### src/rtl/fwd_hazard_tracker_if.sv
// ID/EX hazard-tracking bus: ID-stage instruction fields in, stall and EX forward selects out.
// master = pipeline control side, slave = fwd_hazard_tracker.
interface fwd_hazard_tracker_if #(
    parameter int unsigned NUM_SRC = 2,
    parameter int unsigned REG_W   = 5,
    parameter int unsigned DEPTH   = 3
);
    localparam int unsigned SEL_W = $clog2(DEPTH);

    logic                     id_valid;
    logic                     id_reg_write;
    logic                     id_is_load;
    logic [REG_W-1:0]         id_rd;
    logic [NUM_SRC*REG_W-1:0] id_src;
    logic                     flush;
    logic                     stall;
    logic [NUM_SRC*SEL_W-1:0] fwd_sel;
    logic                     ex_valid;

    modport master (
        output id_valid, id_reg_write, id_is_load, id_rd, id_src, flush,
        input  stall, fwd_sel, ex_valid
    );

    modport slave (
        input  id_valid, id_reg_write, id_is_load, id_rd, id_src, flush,
        output stall, fwd_sel, ex_valid
    );
endinterface

### src/rtl/fwd_hazard_tracker.sv
// Tracks in-flight writers through DEPTH post-ID stages; drives EX forward selects and ID load-use
// stall. Define HAZARD_STATS_EN to add saturating stall_cycles / fwd_events counters.
module fwd_hazard_tracker #(
    parameter int unsigned NUM_SRC  = 2,
    parameter int unsigned REG_W    = 5,
    parameter int unsigned ZERO_REG = 31,
    parameter int unsigned DEPTH    = 3,
    parameter int unsigned LOAD_LAT = 1
) (
    input  logic clk,
    input  logic reset,
    fwd_hazard_tracker_if.slave bus
`ifdef HAZARD_STATS_EN
    ,
    output logic [31:0] stall_cycles,
    output logic [31:0] fwd_events
`endif
);
    localparam int unsigned SEL_W = $clog2(DEPTH);
    localparam logic [REG_W-1:0] ZeroReg = REG_W'(ZERO_REG);

    logic [DEPTH-1:0]         valid_q;
    logic [DEPTH-1:0]         rw_q;
    logic [DEPTH-1:0]         ld_q;
    logic [REG_W-1:0]         rd_q  [DEPTH];
    logic [REG_W-1:0]         src_q [NUM_SRC];
    logic [DEPTH-1:0]         eff;
    logic                     stall_hit;
    logic                     stall;
    logic                     load_id;
    logic [NUM_SRC*SEL_W-1:0] sel;

    always_comb begin
        for (int unsigned j = 0; j < DEPTH; j++) begin
            eff[j] = valid_q[j] && rw_q[j] && (rd_q[j] != ZeroReg);
        end
    end

    // Scan oldest to youngest so the youngest matching writer overrides.
    always_comb begin
        sel = '0;
        for (int unsigned i = 0; i < NUM_SRC; i++) begin
            for (int unsigned j = DEPTH - 1; j >= 1; j--) begin
                if (valid_q[0] && eff[j] && (rd_q[j] == src_q[i])) begin
                    sel[i*SEL_W +: SEL_W] = SEL_W'(j);
                end
            end
        end
    end

    // Only loads younger than LOAD_LAT stages have data that cannot yet be forwarded.
    always_comb begin
        stall_hit = 1'b0;
        for (int unsigned j = 0; j < DEPTH; j++) begin
            for (int unsigned i = 0; i < NUM_SRC; i++) begin
                if ((j < LOAD_LAT) && eff[j] && ld_q[j] &&
                    (rd_q[j] == bus.id_src[i*REG_W +: REG_W])) begin
                    stall_hit = 1'b1;
                end
            end
        end
    end

    assign stall        = bus.id_valid && !bus.flush && stall_hit;
    assign load_id      = bus.id_valid && !stall && !bus.flush;
    assign bus.stall    = stall;
    assign bus.fwd_sel  = sel;
    assign bus.ex_valid = valid_q[0];

    always_ff @(posedge clk) begin
        if (reset) begin
            valid_q <= '0;
            rw_q    <= '0;
            ld_q    <= '0;
        end else begin
            valid_q <= {valid_q[DEPTH-2:0], load_id};
            rw_q    <= {rw_q[DEPTH-2:0], load_id && bus.id_reg_write};
            ld_q    <= {ld_q[DEPTH-2:0], load_id && bus.id_is_load};
        end
    end

    // Tags are qualified by the valid bits, so they need no reset.
    always_ff @(posedge clk) begin
        rd_q[0] <= bus.id_rd;
        for (int unsigned j = 1; j < DEPTH; j++) begin
            rd_q[j] <= rd_q[j-1];
        end
        for (int unsigned i = 0; i < NUM_SRC; i++) begin
            src_q[i] <= bus.id_src[i*REG_W +: REG_W];
        end
    end

`ifdef HAZARD_STATS_EN
    logic [31:0] n_fwd;
    logic [32:0] fe_sum;

    always_comb begin
        n_fwd = '0;
        for (int unsigned i = 0; i < NUM_SRC; i++) begin
            if (valid_q[0] && (sel[i*SEL_W +: SEL_W] != '0)) begin
                n_fwd = n_fwd + 32'd1;
            end
        end
        fe_sum = {1'b0, fwd_events} + {1'b0, n_fwd};
    end

    always_ff @(posedge clk) begin
        if (reset) begin
            stall_cycles <= '0;
            fwd_events   <= '0;
        end else begin
            if (stall && (stall_cycles != '1)) begin
                stall_cycles <= stall_cycles + 32'd1;
            end
            fwd_events <= fe_sum[32] ? '1 : fe_sum[31:0];
        end
    end
`endif
endmodule

### src/flat_wrapper.sv
// flat-port wrapper written by rule: the top's interface ports become plain ports
module fwd_hazard_tracker_flat 
#(
    parameter int unsigned NUM_SRC  = 2,
    parameter int unsigned REG_W    = 5,
    parameter int unsigned ZERO_REG = 31,
    parameter int unsigned DEPTH    = 3,
    parameter int unsigned LOAD_LAT = 1
)
  (clk, reset, bus_id_valid, bus_id_reg_write, bus_id_is_load, bus_id_rd, bus_id_src, bus_flush, bus_stall, bus_fwd_sel, bus_ex_valid);
  fwd_hazard_tracker_if #(.NUM_SRC(NUM_SRC), .REG_W(REG_W), .DEPTH(DEPTH)) bus_i ();
  input  logic clk;
  input  logic reset;
  input wire logic [$bits(bus_i.id_valid)-1:0] bus_id_valid;
  input wire logic [$bits(bus_i.id_reg_write)-1:0] bus_id_reg_write;
  input wire logic [$bits(bus_i.id_is_load)-1:0] bus_id_is_load;
  input wire logic [$bits(bus_i.id_rd)-1:0] bus_id_rd;
  input wire logic [$bits(bus_i.id_src)-1:0] bus_id_src;
  input wire logic [$bits(bus_i.flush)-1:0] bus_flush;
  output wire logic [$bits(bus_i.stall)-1:0] bus_stall;
  output wire logic [$bits(bus_i.fwd_sel)-1:0] bus_fwd_sel;
  output wire logic [$bits(bus_i.ex_valid)-1:0] bus_ex_valid;
  assign bus_i.id_valid = bus_id_valid;
  assign bus_i.id_reg_write = bus_id_reg_write;
  assign bus_i.id_is_load = bus_id_is_load;
  assign bus_i.id_rd = bus_id_rd;
  assign bus_i.id_src = bus_id_src;
  assign bus_i.flush = bus_flush;
  assign bus_stall = bus_i.stall;
  assign bus_fwd_sel = bus_i.fwd_sel;
  assign bus_ex_valid = bus_i.ex_valid;
  fwd_hazard_tracker #(.NUM_SRC(NUM_SRC), .REG_W(REG_W), .ZERO_REG(ZERO_REG), .DEPTH(DEPTH), .LOAD_LAT(LOAD_LAT)) u_core (.clk(clk), .reset(reset), .bus(bus_i));
endmodule
### config.mk
export PLATFORM = ihp-sg13g2
export DESIGN_NAME = fwd_hazard_tracker_flat
export DESIGN_NICKNAME = d
export VERILOG_FILES = /design/src/rtl/fwd_hazard_tracker_if.sv /design/src/rtl/fwd_hazard_tracker.sv /design/src/flat_wrapper.sv
export SDC_FILE = /design/constraint.sdc
export NUM_CORES = 1
export LEC_CHECK = 0
export BUFFER_PORTS_ARGS = -buffer_cell sg13g2_buf_1
export CELL_PAD_IN_SITES_DETAIL_PLACEMENT = 1
export CELL_PAD_IN_SITES_GLOBAL_PLACEMENT = 1
export CORE_MARGIN = 20
export CORE_UTILIZATION = 40
export DETAILED_ROUTE_END_ITERATION = 8
export MAX_ROUTING_LAYER = Metal4
export PLACE_DENSITY = 0.82
export SLEW_MARGIN = 30
export SYNTH_ARGS = -nofsm -noshare
export SYNTH_HDL_FRONTEND = slang
export SYNTH_SLANG_ARGS = --single-unit
### constraint.sdc
create_clock -name clk -period 0.8 [get_ports clk]
set_input_delay 0 -clock clk [delete_from_list [all_inputs] [get_ports clk]]
set_output_delay 0 -clock clk [all_outputs]
set_load 0.05 [all_outputs]
==> run_results.csv, run 1 <==
group,metric,value,unit
setup_path,worstPathArrival,1130,ps
placed_design,place_ws,-183,ps
sta,final-setup-viol-count,8,
synth,synth_top_area_share,66.0,%
clocking,clockBufferDepth,2,
finish,final_common_cell,"buf_1",
run_status,status,"finished with violations",
synth,synthCells,98,
detailed_routing,wl_metal4,0,um
global_routing,antenna_found_initial,0,
detailed_routing,wl_per_cell,25.0,um
floorplanning,dieArea,0.0137,mm^2
sta,fin_tns_setup,-2170,ps
setup_path,crit_path_end,"bus_fwd_sel[2]",
setup_path,r2r_slack,-220,ps
power_and_ir_drop,pwr_density_cell,943,mW/mm^2
detailed_routing,metal3_length,1.94,mm
synth,ys_types,16,
clocking,insertion_delay,220,ps
clocking,htree_levels,3,
floorplanning,coreArea,0.00552,mm^2
floorplanning,dieHeight,117,um
sta,tightestPinTransition,220,ps
setup_path,r2r-end,"u_core.ld_q[0]",
placed_design,place.gp.congestion,0.631,
sta,final.setup.worst_slack,-334,ps
setup_path,cp_max_fo,3,
setup_path,crit_start,"u_core.rd_q[0][5]",
synth,ys_seq_area_share,66.0,%
detailed_routing,first_pass_iters,3,
setup_path,r2r-start,"u_core.rd_q[0][3]",
sta,fin_crit,1130,ps
clocking,cts_root_buf,"buf_4",
clocking,cts_tree,"done",
setup_path,critical_path.endpoint_type,"output port",
floorplanning,pin_count,27,
clocking,clkTransAtPathRegs,40,ps
sta,max_freq,882,MHz
power_and_ir_drop,power_leakage,123,nW
global_routing,grt_pass1_vias,1128,
setup_path,worstSetupPathType,"reg -> out",
finish,final_cell_mix,"buf_1 (48), tiehi (32), dfrbpq_1 (23), xor2_1 (22), dlygate4sd3_1 (17)",
synth,synth_largest_area_cell,"dfrbpq_1",
flow_run,max_cap_viol_count,0,
global_routing,grt_pass1_wl,7.65,mm
power_and_ir_drop,ir_drop,6.15,mV
run_status,violations,"setup timing",
setup_path,reg2reg_depth,6,
synth,syn_area_per_cell,24.2,um^2
global_routing,grtUsageTotal,7.28,%
clocking,numCtsBuffers,9,
detailed_routing,drtIter0Drc,27,
detailed_routing,ant_nets,0,
synth,yosys_register_bits,32,
sta,fin_skew,5.44,ps
sta,slew-limit-headroom,91.2,%
synth,synthTopCellsByArea,"dfrbpq_1 (66%), xor2_1 (13%), xnor2_1 (4.9%)",
sta,drv_fanout,0,
placed_design,port_buffers,26,
finish,drive_gt1_share,19.2,%
global_routing,grt_max_degree,9,
detailed_routing,detail_route.vias_per_cell,4.95,
floorplanning,die_w,117,um
finish,synthToLayoutAreaGrowth,52.2,%
placed_design,dp_cells,176,
sta,hold_ws,28.8,ps
finish,n_antenna_cell,0,
clocking,clkSinkCount,32,
detailed_routing,vias,1060,
min_path,hp-class,"in -> reg",
detailed_routing,wl,5.36,mm
sta,hold_viol,0,
sta,min_period_over_period,142,%
detailed_routing,route.detailed.drc,0,
setup_path,cp.required,800,ps
sta,report.final.slew_viol_count,0,
floorplanning,row_count,19,
synth,yosys_warnings,2,
detailed_routing,wl_metal2,3.42,mm
finish,final_cells,214,
floorplanning,taps,0,
sta,rsz0062_at_grt,"true",
synth,syn_area,0.00238,mm^2
global_routing,grt_overflow,0,
floorplanning,initial_core_util,43.1,%
finish,finalNetCount,230,
power_and_ir_drop,finalPower,3.41,mW
setup_path,start_kind,"flip-flop",
## worst max-delay path: stages (launching register included)
cell	delay [ps]
dfrbpq_2	190
buf_2	90
xnor2_1	100
nand3_1	130
nor4_2	200
buf_2	130
buf_8	80
## power by group
part / internal [mW] / switching [mW]
logic: 0.138 / 0.123
registers: 2.20 / 0.0376
clock network: 0.509 / 0.400
total: 2.85 / 0.560
## stage by stage
stage	area (um^2)	utilization, %
floorplan	2620	-
global placement	3050	55.3
detailed placement	3050	55.3
CTS	3560	64.5
global route	3610	65.5
finish	3610	65.5
## synth_stat cells
library cell / number
nor4_1: 2
nand4_1: 6
nand2b_1: 1
nor2b_1: 4
or4_1: 1
tiehi: 1
and2_1: 3
nor2_1: 3
inv_1: 2
nand3_1: 3
nor4_2: 3
xor2_1: 22
xnor2_1: 8
a22oi_1: 1
dfrbpq_1: 32
nor3_1: 6
## routing by layer
layer	part of all wire [%]	global-route usage (%)
Metal2	64	15.2
Metal3	36	6.80
Metal4	0	0
Metal5	0	-
## worst min path at each step
stage / slack (ps) / depth (start not counted) / from / to
after floorplan: 30 / 0 / bus_id_rd[0] / u_core.rd_q[0][0]
after global placement: 80 / 1 / bus_id_rd[4] / u_core.rd_q[0][4]
after detailed placement: 90 / 1 / bus_id_rd[2] / u_core.rd_q[0][2]
after CTS: 2 / 2 / reset / u_core.rw_q[2]
after global routing: 30 / 2 / reset / u_core.rw_q[2]
final: 30 / 2 / reset / u_core.rw_q[2]
## registers in the layout (all words and copies together), names as in the netlist
signal and flops:
u_core.rd_q 15, u_core.src_q 10, u_core.rw_q 3, u_core.valid_q 3, u_core.ld_q 1
## what timing repair did
item	4_1_cts	5_1_grt
endpoints found under the setup margin	8	8
hold buffers	17	0
hold endpoints to repair	17	0
pin swaps	16	9
gates resized for setup	10	6
setup buffers	4	4
## cell families after synthesis
kind of cell | Yosys count | synth area share (%)
flip-flops | 32 | 66.0
AND/OR/NAND/NOR | 32 | 14.4
XOR/XNOR | 30 | 18.3
buffers and inverters | 2 | 0.458
AO/OA/AOI/OAI | 1 | 0.457
other | 1 | 0.306
## cell type report
type / count / area (um^2)
Clock buffer: 16 / 181
Fill cell: 331 / 1900
Inverter: 2 / 10.9
Multi-Input combinational cell: 63 / 858
Sequential cell: 32 / 1580
Tie cell: 32 / 232
Timing Repair Buffer: 69 / 748
Note: power is estimated with default switching activity, not from simulation.
==> inputs of run 2 (changes only) <==
Settings changed: CORE_UTILIZATION 40 to 42, CTS_BUF_LIST set to sg13g2_buf_2, PLACE_DENSITY 0.82 to 0.85.
==> run 2 against run 1 <==
Compared with the run above: clock power down 22%; sequential power about the same; critical endpoint unchanged; via count up 2.5%; register-to-register slack better by 30 ps; non-clock buffer count up 2; setup slack worse by 95 ps; wire length up 7.2%; first-iteration DRC count down 3.7%; the flow still finishes with violations (setup timing); largest cell class unchanged; die area down 3.1%; sequential share of layout area down 0.48 points; global-route usage up 1.4 points.
==> run_results.csv, run 2 (same netlist as run 1, synthesis figures left out) <==
group,metric,value,unit
run_status,status,"finished with violations",
run_status,violations,"setup timing",
floorplanning,dieArea,0.0133,mm^2
floorplanning,initial_core_util,44.2,%
global_routing,grt_overflow,0,
global_routing,grtUsageTotal,8.68,%
sta,fin_skew,7.67,ps
detailed_routing,wl_per_cell,26.8,um
sta,fin_crit,1230,ps
floorplanning,dieHeight,115,um
floorplanning,taps,0,
clocking,numCtsBuffers,9,
finish,synthToLayoutAreaGrowth,53.9,%
setup_path,cp.required,800,ps
global_routing,grt_max_degree,9,
finish,final_common_cell,"buf_1",
finish,n_antenna_cell,0,
finish,regMostFlops,"u_core.rd_q",
finish,drive_gt1_share,22.9,%
sta,drv_fanout,0,
min_path,hp-class,"in -> reg",
placed_design,place.gp.congestion,0.608,
sta,final-setup-viol-count,8,
power_and_ir_drop,ir_drop,4.35,mV
finish,fill_cells,316,
setup_path,crit_start,"u_core.rd_q[0][9]",
finish,final_cells,214,
global_routing,grt_use_metal3,7.03,%
detailed_routing,detail_route.vias_per_cell,5.08,
setup_path,worstPathArrival,1230,ps
clocking,clockBufferDepth,2,
finish,finalNetCount,232,
sta,report.final.slew_viol_count,0,
floorplanning,coreArea,0.00538,mm^2
global_routing,top_usage_layer,"Metal2",
clocking,clkSinkCount,32,
sta,slew-limit-headroom,92.5,%
clocking,cts_root_buf,"buf_2",
setup_path,r2r-start,"u_core.rd_q[0][1]",
sta,hold_viol,0,
floorplanning,pin_count,27,
setup_path,worstSetupPathType,"reg -> out",
sta,fin_tns_setup,-2490,ps
global_routing,antenna_found_initial,0,
clocking,htree_levels,3,
sta,rsz0062_at_grt,"true",
sta,final.setup.worst_slack,-429,ps
setup_path,start_kind,"flip-flop",
setup_path,cp_max_fo,2,
global_routing,metal4_usage,0,%
detailed_routing,vias,1087,
finish,largest_register_ffs,15,
power_and_ir_drop,power_leakage,111,nW
floorplanning,die_w,115,um
detailed_routing,route.detailed.drc,0,
finish,largestRegisters,"u_core.rd_q (15), u_core.src_q (10)",
sta,tightestPinTransition,188,ps
finish,final_cell_mix,"buf_1 (39), tiehi (32), dfrbpq_1 (23), xor2_1 (22), dlygate4sd3_1 (20)",
placed_design,hpwl,3.67,mm
sta,min_period_over_period,154,%
power_and_ir_drop,pwr_density_cell,886,mW/mm^2
flow_run,max_cap_viol_count,0,
global_routing,metal2_usage,19.6,%
detailed_routing,ant_nets,0,
setup_path,critical_path.endpoint_type,"output port",
detailed_routing,first_pass_iters,4,
clocking,cts_tree,"done",
placed_design,port_buffers,26,
detailed_routing,wl,5.74,mm
detailed_routing,drtIter0Drc,26,
clocking,clkTransAtPathRegs,60,ps
placed_design,dp_cells,175,
global_routing,grt_pass1_wl,8.78,mm
floorplanning,row_count,19,
sta,max_freq,814,MHz
global_routing,grt_pass1_vias,1169,
min_path,min_from,"bus_id_rd[2]",
clocking,insertion_delay,240,ps
==> run 2: changes by cell type in the layout (fill, tap and decap cells not counted), moves of 3 or more <==
cell / change
buf_8: +3
dlygate4sd3_1: +3
buf_2: +12
buf_1: -9
buf_4: -9
==> run 2: worst paths after layout <==
kind                  endpoint  slack (ps)  depth (start not counted)
min reg2reg  u_core.rd_q[0][5]         250                          0
min          u_core.rd_q[0][2]         210                          2
max             bus_fwd_sel[2]        -430                          7
max reg2reg  u_core.valid_q[0]        -190                          7
==> run 2: critical path: stages, from the launching register on <==
cell	delay (ps)
dfrbpq_2	200
and2_1	90
nand4_1	50
nand4_1	110
buf_2	120
nor4_2	200
buf_2	140
buf_8	90
==> run 2: layout make-up <==
| cell class | count | area (um^2) | area share [%] |
|---|---|---|---|
| multi-input cells | 63 | 865 | 23.7 |
| flip-flops and latches | 32 | 1580 | 43.3 |
| inverters | 2 | 10.9 | 0.298 |
| repair buffers | 71 | 835 | 22.8 |
| tie cells | 32 | 232 | 6.36 |
| clock buffers | 14 | 127 | 3.48 |
==> run 2: power breakdown <==
part,internal [mW],switching [mW]
Clock,0.339,0.374
Combinational,0.158,0.134
Sequential,2.19,0.0391
Total,2.69,0.547
==> run 2: repair_timing <==
| item | CTS | global route |
|---|---|---|
| resized for setup | 18 | 6 |
| hold buffers | 19 | 1 |
| endpoints found under the setup margin | 8 | 9 |
| endpoints found under the hold margin | 17 | 1 |
| pin swaps | 18 | 15 |
| setup buffers | 6 | 2 |
==> run 2: routing by layer <==
metal   up-vias  wire length [um]
Metal2      519              3880
Metal1      556                 -
Metal5        -                 0
Metal3       12              1790
Metal4        0                75
==> run 2: through the flow <==
step	total power [mW]	cell area [um^2]	utilization, %	hold slack, ps	setup WS (ps)
finish	3.24	3650	67.9	215	-429
global route	3.35	3650	67.9	183	-519
CTS	3.21	3580	66.6	8.97	-399
detailed placement	2.43	3040	56.5	84.4	-197
global placement	2.42	3040	56.5	83.3	-135
floorplan	2.35	2620	-	32.2	-405
